===== src/rtl/fcvt_float_int.sv =====
// ============================================================================
// Module      : fcvt_float_int
// Description : Iterative binary32 to 32-bit integer converter (FCVT.W.S / FCVT.WU.S)
// Revision    : 1.0 - initial release
// ============================================================================
`default_nettype none

module fcvt_float_int (
  input  logic        clk,
  input  logic        rst,
  input  logic        start,
  input  logic        is_unsigned,
  input  logic [2:0]  rm,
  input  logic [31:0] operand,
  output logic        busy,
  output logic        done,
  output logic [31:0] result,
  output logic        flag_nv,
  output logic        flag_nx
);

  typedef enum logic [1:0] {
    S_IDLE  = 2'd0,
    S_SHIFT = 2'd1,
    S_ROUND = 2'd2,
    S_DONE  = 2'd3
  } state_t;

  localparam logic [2:0] C_RM_RNE = 3'b000;
  localparam logic [2:0] C_RM_RTZ = 3'b001;
  localparam logic [2:0] C_RM_RDN = 3'b010;
  localparam logic [2:0] C_RM_RUP = 3'b011;
  localparam logic [2:0] C_RM_RMM = 3'b100;

  state_t      state_q, state_d;
  logic        sign_q, sign_d;
  logic        uns_q, uns_d;
  logic [2:0]  rm_q, rm_d;
  logic [32:0] mag_q, mag_d;
  logic        g_q, g_d;
  logic        st_q, st_d;
  logic        left_q, left_d;
  logic [4:0]  nshift_q, nshift_d;
  logic [4:0]  cnt_q, cnt_d;
  logic        nan_q, nan_d;
  logic        sat_q, sat_d;
  logic [31:0] result_q, result_d;
  logic        nv_q, nv_d;
  logic        nx_q, nx_d;

  // Operand unpack and shift-count decode, used only when a start is accepted
  logic [7:0]  w_exp;
  logic [22:0] w_man;
  logic        w_ld_nan, w_ld_sat, w_ld_zero, w_ld_left, w_ld_st;
  logic [7:0]  w_ld_rsh;
  logic [4:0]  w_ld_n;
  logic [32:0] w_ld_mag;

  always_comb begin
    w_exp     = operand[30:23];
    w_man     = operand[22:0];
    w_ld_nan  = (w_exp == 8'hFF) && (w_man != 23'd0);
    // Infinity lands here too: E = 255 means e >= 32
    w_ld_sat  = (w_exp >= 8'd159) && !w_ld_nan;
    w_ld_zero = (w_exp == 8'd0);
    w_ld_left = (w_exp >= 8'd150);
    w_ld_st   = w_ld_zero && (w_man != 23'd0);
    w_ld_rsh  = 8'd150 - w_exp;
    w_ld_n    = 5'd0;
    w_ld_mag  = 33'd0;
    if (!(w_ld_nan || w_ld_sat || w_ld_zero)) begin
      w_ld_mag = {9'd0, 1'b1, w_man};
      if (w_ld_left) begin
        w_ld_n = w_exp[4:0] - 5'd22;
      end else if (w_ld_rsh > 8'd25) begin
        w_ld_n = 5'd25;
      end else begin
        w_ld_n = w_ld_rsh[4:0];
      end
    end
  end

  // Rounding and range check on the fully aligned magnitude
  logic        w_inc;
  logic [32:0] w_r;
  logic [31:0] w_neg;
  logic [31:0] w_sat_val;
  logic        w_ovf;
  logic [31:0] w_rnd_res;
  logic        w_rnd_nv;
  logic        w_rnd_nx;

  always_comb begin
    unique case (rm_q)
      C_RM_RNE: w_inc = g_q & (st_q | mag_q[0]);
      C_RM_RTZ: w_inc = 1'b0;
      C_RM_RDN: w_inc = sign_q & (g_q | st_q);
      C_RM_RUP: w_inc = ~sign_q & (g_q | st_q);
      C_RM_RMM: w_inc = g_q;
      default:  w_inc = 1'b0;
    endcase
    w_r   = mag_q + {32'd0, w_inc};
    w_neg = (~w_r[31:0]) + 32'd1;

    // Every overflow direction clips to the same per-sign/signedness limit
    if (uns_q) begin
      w_sat_val = sign_q ? 32'h0000_0000 : 32'hFFFF_FFFF;
      w_ovf     = sign_q ? (w_r != 33'd0) : w_r[32];
    end else begin
      w_sat_val = sign_q ? 32'h8000_0000 : 32'h7FFF_FFFF;
      w_ovf     = sign_q ? (w_r > 33'h0_8000_0000) : (w_r > 33'h0_7FFF_FFFF);
    end

    if (nan_q) begin
      w_rnd_res = uns_q ? 32'hFFFF_FFFF : 32'h7FFF_FFFF;
      w_rnd_nv  = 1'b1;
    end else if (sat_q || w_ovf) begin
      w_rnd_res = w_sat_val;
      w_rnd_nv  = 1'b1;
    end else begin
      w_rnd_res = (sign_q && !uns_q) ? w_neg : w_r[31:0];
      w_rnd_nv  = 1'b0;
    end
    w_rnd_nx = (g_q | st_q) & ~w_rnd_nv;
  end

  always_comb begin
    state_d  = state_q;
    sign_d   = sign_q;
    uns_d    = uns_q;
    rm_d     = rm_q;
    mag_d    = mag_q;
    g_d      = g_q;
    st_d     = st_q;
    left_d   = left_q;
    nshift_d = nshift_q;
    cnt_d    = cnt_q;
    nan_d    = nan_q;
    sat_d    = sat_q;
    result_d = result_q;
    nv_d     = nv_q;
    nx_d     = nx_q;

    unique case (state_q)
      S_IDLE: begin
        if (start) begin
          sign_d   = operand[31];
          uns_d    = is_unsigned;
          rm_d     = rm;
          mag_d    = w_ld_mag;
          g_d      = 1'b0;
          st_d     = w_ld_st;
          left_d   = w_ld_left;
          nshift_d = w_ld_n;
          cnt_d    = 5'd0;
          nan_d    = w_ld_nan;
          sat_d    = w_ld_sat;
          state_d  = (w_ld_n != 5'd0) ? S_SHIFT : S_ROUND;
        end
      end
      S_SHIFT: begin
        if (left_q) begin
          mag_d = {mag_q[31:0], 1'b0};
        end else begin
          mag_d = {1'b0, mag_q[32:1]};
          g_d   = mag_q[0];
          st_d  = st_q | g_q;
        end
        cnt_d = cnt_q + 5'd1;
        if (cnt_d == nshift_q) begin
          state_d = S_ROUND;
        end
      end
      S_ROUND: begin
        result_d = w_rnd_res;
        nv_d     = w_rnd_nv;
        nx_d     = w_rnd_nx;
        state_d  = S_DONE;
      end
      S_DONE: begin
        state_d = S_IDLE;
      end
      default: begin
        state_d = S_IDLE;
      end
    endcase
  end

  always_ff @(posedge clk) begin
    if (rst) begin
      state_q  <= S_IDLE;
      sign_q   <= 1'b0;
      uns_q    <= 1'b0;
      rm_q     <= 3'd0;
      mag_q    <= 33'd0;
      g_q      <= 1'b0;
      st_q     <= 1'b0;
      left_q   <= 1'b0;
      nshift_q <= 5'd0;
      cnt_q    <= 5'd0;
      nan_q    <= 1'b0;
      sat_q    <= 1'b0;
      result_q <= 32'd0;
      nv_q     <= 1'b0;
      nx_q     <= 1'b0;
    end else begin
      state_q  <= state_d;
      sign_q   <= sign_d;
      uns_q    <= uns_d;
      rm_q     <= rm_d;
      mag_q    <= mag_d;
      g_q      <= g_d;
      st_q     <= st_d;
      left_q   <= left_d;
      nshift_q <= nshift_d;
      cnt_q    <= cnt_d;
      nan_q    <= nan_d;
      sat_q    <= sat_d;
      result_q <= result_d;
      nv_q     <= nv_d;
      nx_q     <= nx_d;
    end
  end

  assign busy    = (state_q == S_SHIFT) || (state_q == S_ROUND);
  assign done    = (state_q == S_DONE);
  assign result  = result_q;
  assign flag_nv = nv_q;
  assign flag_nx = nx_q;

endmodule

`default_nettype wire

===== config.mk =====
export PLATFORM = ihp-sg13g2
export DESIGN_NAME = fcvt_float_int
export DESIGN_NICKNAME = d
export VERILOG_FILES = /design/src/rtl/fcvt_float_int.sv
export SDC_FILE = /design/constraint.sdc
export NUM_CORES = 1
export LEC_CHECK = 0
export BUFFER_PORTS_ARGS = -buffer_cell sg13g2_buf_2
export CORE_AREA = 18 18 178 181
export CTS_CLUSTER_SIZE = 6
export DETAILED_ROUTE_END_ITERATION = 10
export DIE_AREA = 0 0 196 199
export PLACE_DENSITY = 0.76
export SYNTH_ARGS = -nofsm -noshare
export SYNTH_HDL_FRONTEND = slang
export SYNTH_SLANG_ARGS = --single-unit

===== constraint.sdc =====
create_clock -name clk -period 3.9 [get_ports clk]
set_input_delay 0.78 -clock clk [delete_from_list [all_inputs] [get_ports clk]]
set_output_delay 0.78 -clock clk [all_outputs]
set_load 0.02 [all_outputs]

==> results.cfg, run 1 <==
[route]
num_vias = 5886
post-route-drc-count = 0
drtIter0Drc = 413
wl_per_cell_um = 24.5
vias_per_cell = 6.19
drtAntennaViolNets = 0
drt_wl_total_um = 23300
drt_pass1_iterations = 5

[layout]
drive_gt1_frac = 0.0967
final_cell_area_sq_um = 13000
diodes = 0
area_growth_pct = 15.8
fin_nets = 985

[synth]
ys_types = 31
avgSynthCellArea_sq_um = 14.3
ys_seq_elements = 89
yosys_warnings = 1
syn_inst = 788
mappedNetlistArea_sq_um = 11200
synth_seq_area_share = 0.388
ys.flop_type = dfrbpq_1

[timing]
fin_setup_tns_ns = 0
worstMarginPinSlew_ns = 0.382
slew_violations = 0
period_minus_slack_ns = 2.71
rsz0062_at_grt = false
period_share = 0.695
worst_slack_ns = 1.19
final_hold_viol_count = 0
max_slew_margin = 0.848
skew_ns = 0.0161
finalSetupViolCount = 0
clock.fmax_mhz = 369
drv_fanout = 1

[grt]
grt_max_degree = 17
grt_pass1_vias = 6067
track_usage = 0.0811
antenna_found_initial = 0
grt-ovfl-total = 0
grt_pass1_wl_um = 37300

[floorplanning]
nWellTaps = 0
core_area_sq_um = 25300
die_y_um = 199
die_area_sq_um = 39000
start_util = 0.445
num_io_pins = 75
die_x_um = 196
fp-row-count = 42

[cts]
insertion_delay_ns = 0.31
path_clk_slew_ns = 0.03
clock-sinks = 89
tritoncts = built
postCtsResizedCells = 0
clockBufferDepth = 2
clock-root-buffer = buf_8
h-tree-depth = 4
cts_buffers = 17
holdBufCountCts = 0
cts_setup_buffers = 0

[power_and_ir_drop]
powerDensity_nw_per_um2 = 217
ir_worst_vdd_mv = 4.21
power_mw = 2.83
leakage_nw = 822

[flow_run]
maxCapViolations = 0

[worst_setup_path]
cp-end-kind = flop
r2r_cells = 12
critical_path_required_ns = 4.05
start_kind = flop
critical_path_class = reg2reg
crit_fanout = 8
cp.arrival_ns = 2.86

[placed_design]
gp_congestion = 0.503
place_area_sq_um = 12200
io_buffers = 74
dp.final_hpwl_um = 18400
dp_slack_ns = 1.24

[outcome]
status = finished with violations
violations = max-fanout violations

[hold_path]
hold_path_depth = 2
min-delay-path-class = reg2reg
-- through the flow --
stage | instances | util | hold WS (ns)
5_1_grt | 951 | 0.515 | 0.323
2_1_floorplan | 876 | - | 0.286
3_3_place_gp | 927 | 0.484 | 0.294
3_5_place_dp | 927 | 0.484 | 0.296
6_report | 951 | 0.515 | 0.303
4_1_cts | 951 | 0.515 | 0.306
-- Yosys cell counts (21+ instances only) --
library cell	instances	area, sq um
inv_1	56	305
a21oi_1	41	372
nor2_1	57	414
mux2_1	24	435
a221oi_1	59	856
buf_1	68	494
o21ai_1	50	454
dfrbpq_1	89	4360
xnor2_1	29	421
nand2_1	72	523
nor3_1	42	381
and2_1	21	191
a22oi_1	28	304
-- layout by cell type, fill, tap and decap left out --
cell      instances
nor3_1           42
and2_1           21
or4_1             7
buf_2            74
a21oi_2           1
xnor2_1          29
and4_1            4
tiehi            89
nor4_1           16
or2_1            12
or3_1             3
a21oi_1          41
a221oi_1         59
o21ai_1          50
dfrbpq_1         89
xor2_1           12
buf_16           16
nand4_1           9
nand2b_1         11
nor2_1           57
nand3_1          19
inv_1            63
nor2b_1          20
buf_1            65
nand2_1          72
mux2_1           24
buf_8             1
a22oi_1          28
nand3b_1          6
a21o_1            5
and3_1            6
-- cell families after synthesis --
logic type / Yosys count / synth area share
other: 1 / 0.000645
multiplexers: 24 / 0.0387
flip-flops: 89 / 0.388
AND/OR/NAND/NOR: 305 / 0.239
AO/OA/AOI/OAI: 184 / 0.183
XOR/XNOR: 41 / 0.0529
buffers and inverters: 144 / 0.0973
-- layout make-up --
class	count	area, sq um
inverters	56	305
repair buffers	139	1140
multi-input cells	554	5790
fillers	1494	12300
clock inverters	7	38.1
flip-flops and latches	89	4360
tie cells	89	646
clock buffers	17	749
-- report_power, final --
group / switching (mW) / internal [mW]
Clock: 0.286 / 0.619
Sequential: 0.0667 / 1.35
Combinational: 0.300 / 0.202
-- routing by layer --
layer	wire length [um]	up-vias	global-route usage
Metal4	736	0	0.000922
Metal2	11500	2676	0.196
Metal3	11100	146	0.135
Metal1	-	3064	-
Metal5	0	-	0
-- state kept, by name, indices dropped and copies added, names as in the netlist, 2 cells and up --
register and flops:
mag_q 33, result 32, cnt_q 5, nshift_q 5, rm_q 3, state_q 2
-- worst max-delay path, cell delays in order (launching register included) --
cell      delay [ns]
dfrbpq_1        0.24
nand4_1         0.24
or4_1           0.28
a21oi_2         0.13
nand4_1         0.19
a22oi_1         0.24
nand4_1         0.27
o21ai_1         0.25
o21ai_1         0.16
buf_1           0.16
buf_1           0.12
buf_1           0.15
a221oi_1        0.13
-- final timing paths --
path	startpoint	endpoint	slack, ns
worst max-delay path	mag_q[5]	result[6]	1.19
worst min-delay path	result[22]	result[22]	0.30
worst max register to register	mag_q[5]	result[6]	1.19
worst min register to register	result[22]	result[22]	0.30
Power figures use the tool's default switching activity.
==> inputs of run 2 (changes only) <==
PLACE_DENSITY = 0.78   (was 0.76)
clock period = 2.3 ns   (was 3.9 ns; I/O delays follow)
==> run 2 against run 1 <==
Compared with the run above:
- the flow still finishes with violations (max-fanout violations)
- critical endpoint is now result[16]
- utilization is 0.80 points higher
- critical path depth is 1 lower
- via count is 1.5% higher
- clock power is 68% higher
- global-route usage hardly changed
- combinational power is 78% higher
- clock-buffer cell count stayed put
- non-clock buffer count is 25 higher
- clock skew is 0.0057 ns higher
- largest power group unchanged
- register-to-register slack worse by 1.1 ns
==> results.cfg, run 2 (synthesis gave the netlist of run 1 again) <==
[worst_setup_path]
critical_path_class = reg2reg
crit_fanout = 7
start_kind = flop
critical_path_required_ns = 2.45
cpPeakStageDelay_ns = 0.27
crit_top_cell = nand4_1
crit_slowest_cell = or4_1
cp.arrival_ns = 2.35
cp-end-kind = flop
worstPathCellList = nand4_1, or4_1, a21oi_2, nand4_1, xor2_1, nand4_1, o21ai_1, o21ai_1, buf_8, buf_1, a221oi_1

[outcome]
status = finished with violations
violations = max-fanout violations

[grt]
track_usage = 0.0814
grt_max_degree = 17
antenna_found_initial = 0
grt-ovfl-total = 0
grt_pass1_wl_um = 37400
grt_pass1_vias = 6037

[timing]
drv_fanout = 1
slew_violations = 0
final_hold_viol_count = 0
worstMarginPinSlew_ns = 0.351
skew_ns = 0.0218
finalSetupViolCount = 0
max_slew_margin = 0.860
period_minus_slack_ns = 2.20
holdWs_ns = 0.295
period_share = 0.958
clock.fmax_mhz = 454

[route]
drtAntennaViolNets = 0
post-route-drc-count = 0
drt_wl_total_um = 23300
drtIter0Drc = 475
wl_per_cell_um = 23.8
drt_pass1_iterations = 4
num_vias = 5974
routed-wl-metal4_um = 954
metal3_wirelength_um = 10500
metal2Wirelength_um = 11800
vias_per_cell = 6.12

[floorplanning]
fp-row-count = 42
die_x_um = 196
die_area_sq_um = 39000
core_area_sq_um = 25300
die_y_um = 199
num_io_pins = 75
start_util = 0.445
nWellTaps = 0

[cts]
clock-sinks = 89
clockBufferDepth = 2
insertion_delay_ns = 0.31
holdBufCountCts = 0
clock-root-buffer = buf_8
cts_buffers = 17
path_clk_slew_ns = 0.03
h-tree-depth = 4
tritoncts = built

[power_and_ir_drop]
leakage_nw = 817
ir_worst_vdd_mv = 6.04
powerDensity_nw_per_um2 = 363

[layout]
fillers = 1466
largest_reg_flops = 33
regMostFlops = mag_q
area_growth_pct = 17.6
final_cell_area_sq_um = 13200
drive_gt1_frac = 0.0984
fin_nets = 1010
layout_common_cells = dfrbpq_1 (89), tiehi (89), buf_1 (86)
diodes = 0

[placed_design]
gp_congestion = 0.515
place_area_sq_um = 12400
io_buffers = 74
dp.final_hpwl_um = 18700

[flow_run]
maxCapViolations = 0

[hold_path]
min-delay-path-class = reg2reg
[run 2: where the power goes]
part	switching, mW	internal [mW]	total (mW)
logic	0.535	0.359	0.893
clock network	0.471	1.05	1.52
registers	0.0909	2.30	2.39
total	1.10	3.71	4.80
[run 2: final timing paths]
kind              startpoint         end  slack [ns]  cells past startpoint
setup reg to reg    mag_q[7]  result[16]         0.1                     11
hold / removal    result[11]  result[11]        0.29                      2
setup / recovery    mag_q[7]  result[16]         0.1                     11
hold reg to reg   result[11]  result[11]        0.29                      2
[run 2: critical path, delay by kind of cell, from the launching register on]
kind / cells / cell delay (ns)
flip-flops: 1 / 0.25
XOR/XNOR: 1 / 0.17
buffers and inverters: 2 / 0.23
AO/OA/AOI/OAI: 4 / 0.56
AND/OR/NAND/NOR: 4 / 0.85
[run 2: through the flow]
step	TNS [ns]	cells	worst slack [ns]	power, mW	util
2_1_floorplan	0	876	0.358	3.05	-
3_3_place_gp	0	945	0.198	3.26	0.490
3_5_place_dp	0	946	0.0613	3.28	0.490
4_1_cts	0	970	0.0568	4.82	0.521
5_1_grt	-0.0149	976	-0.00990	5.02	0.523
6_report	0	976	0.0966	4.80	0.523
[run 2: metal layers]
layer / track usage / vias to the layer above / part of all wire
Metal1: - / 3112 / -
Metal2: 0.204 / 2696 / 0.51
Metal3: 0.129 / 164 / 0.45
Metal4: 0.00138 / 2 / 0.041
Metal5: 0.000710 / - / 0.0024
[run 2: cell type report]
type | instances | area [sq um] | area share
timing repair buffer | 164 | 1350 | 0.102
inverter | 56 | 305 | 0.0230
tie | 89 | 646 | 0.0488
clock buffer | 17 | 749 | 0.0566
sequential | 89 | 4360 | 0.329
multi-input combinational | 554 | 5790 | 0.437
clock inverter | 7 | 38.1 | 0.00288
[run 2: repair_timing]
item | 4_1_cts | 5_1_grt
gates resized for setup | 0 | 1
endpoints found under the setup margin | 0 | 28
setup buffers | 0 | 6
==> inputs of run 3 (changes only) <==
CORE_AREA = 18 18 164 167   (was 18 18 178 181)
DIE_AREA = 0 0 182 185   (was 0 0 196 199)
PLACE_DENSITY = 0.89   (was 0.78)
clock period = 1.8 ns   (was 2.3 ns; I/O delays follow)
==> run 3 against run 2 <==
Compared with the run above:
- the flow finishes with violations (max-fanout violations, negative setup slack)
- clock skew fell by 0.0040 ns
- die area fell by 14%
- non-clock buffer count rose by 59
- maximum frequency rose by 11%
- largest cell class unchanged
- highest routed layer unchanged
==> results.cfg, run 3 (synthesis gave the netlist of run 1 again) <==
[worst_setup_path]
critical_path_required_ns = 1.94
cpPeakStageDelay_ns = 0.27
r2r_cells = 11
start_kind = flop
worst-path-stages = 11
critical_path_class = reg2reg
ff2ff_setup_slack_ns = -0.18
timing.rr.end = result[20]
crit_top_cell = nand4_1
cp-end-kind = flop
critPathBufInv = 2
worstPathCellList = nand4_1, or4_1, a21oi_2, nand4_1, xor2_1, nand4_1, o21ai_1, o21ai_1, buf_4, buf_8, a221oi_1
timing.rr.start = mag_q[4]
critPathTopFamily = simple AND/OR/NAND/NOR gates
crit_slowest_cell = or4_1
cp.arrival_ns = 2.13
crit_fanout = 7

[flow_run]
maxCapViolations = 0

[grt]
grt_pass1_wl_um = 40200
grt_pass1_vias = 6260
antenna_found_initial = 0
track_usage = 0.103
grt_max_degree = 17
grt-ovfl-total = 0

[route]
routed-wl-metal4_um = 2150
metal3_wirelength_um = 10800
post-route-drc-count = 0
drtIter0Drc = 473
num_vias = 6544
drtAntennaViolNets = 0
top_layer = Metal5
drt_pass1_iterations = 5
drt_wl_total_um = 25700
metal2Wirelength_um = 12700
vias_per_cell = 6.32
wl_per_cell_um = 24.8

[cts]
path_clk_slew_ns = 0.03
clock-root-buffer = buf_8
insertion_delay_ns = 0.30
clock-sinks = 89
holdBufCountCts = 0
h-tree-depth = 4
tritoncts = built
clockBufferDepth = 2
cts_buffers = 17

[floorplanning]
die_y_um = 185
num_io_pins = 75
die_area_sq_um = 33700
fp-row-count = 39
core_area_sq_um = 21400
die_x_um = 182
start_util = 0.525
nWellTaps = 0

[hold_path]
hold_path_depth = 3
min-delay-path-class = in2reg
min_to = rm_q[1]
hp-start = rm[1]

[placed_design]
place_area_sq_um = 12800
io_buffers = 74
dp_slack_ns = -0.178
gp_congestion = 0.524
dp.final_hpwl_um = 19600

[timing]
worst_slack_ns = -0.184
max_slew_margin = 0.803
rsz0062_at_grt = true
slew_violations = 0
period_minus_slack_ns = 1.98
final_hold_viol_count = 0
worstMarginPinSlew_ns = 0.493
period_share = 1.10
finalSetupViolCount = 33
clock.fmax_mhz = 504
skew_ns = 0.0178
drv_fanout = 1

[layout]
area_growth_pct = 23.0
largest_reg_flops = 33
regMostFlops = mag_q
final_cell_area_sq_um = 13800
diodes = 0
drive_gt1_frac = 0.123
fin_nets = 1069
final_common_cell = buf_1
layout_common_cells = buf_1 (130), tiehi (89), dfrbpq_1 (87)
fillers = 1048

[outcome]
status = finished with violations
violations = max-fanout violations, negative setup slack

[power_and_ir_drop]
ir_worst_vdd_mv = 21.9
leakage_nw = 559
power_mw = 6.30
powerDensity_nw_per_um2 = 455
==> run 3: layer usage <==
metal | GRT usage | up-vias
Metal5 | 0 | -
Metal4 | 0.00615 | 7
Metal3 | 0.151 | 371
Metal2 | 0.272 | 2929
Metal1 | - | 3237
==> run 3: through the flow <==
step / util / instances / TNS (ns) / hold slack (ns)
final: 0.645 / 1035 / -4.67 / 0.243
after CTS: 0.641 / 1034 / -2.49 / 0.219
after floorplan: - / 876 / -3.81 / 0.286
after detailed placement: 0.599 / 1000 / -2.75 / 0.290
after global placement: 0.599 / 1000 / -0.00465 / 0.289
after global routing: 0.645 / 1035 / -5.33 / 0.210
==> run 3: worst max-delay path by stage <==
stage | slack [ns] | start | endpoint
2_1_floorplan | -0.13 | mag_q[4] | result[21]
3_5_place_dp | -0.18 | mag_q[4] | result[20]
3_3_place_gp | -0.001 | mag_q[17] | result[17]
6_report | -0.18 | mag_q[4] | result[20]
4_1_cts | -0.13 | mag_q[3] | result[20]
5_1_grt | -0.21 | mag_q[10] | result[15]
==> run 3: tightest hold or removal path, cell delays in order <==
cell and delay (ns):
buf_2 0.06, nand2_1 0.03, a21oi_1 0.05
==> run 3: cell type report <==
class                   count  area, sq um  area share
clock buffers              17          749      0.0542
clock inverters             7         38.1     0.00275
inverters                  56          305      0.0220
multi-input cells         554         5860       0.424
flip-flops and latches     89         4360       0.315
tie cells                  89          646      0.0467
repair buffers            223         1870       0.135
==> run 3: power by group <==
part | internal [mW] | switching [mW]
clock network | 1.34 | 0.640
logic | 0.525 | 0.779
registers | 2.94 | 0.0800
total | 4.80 | 1.50
==> run 3: what timing repair did <==
action / in CTS / in global routing
setup endpoints to repair: 32 / 34
pin swaps: 11 / 17
setup buffers: 11 / 6
resized for setup: 10 / 17
cloned: 0 / 0
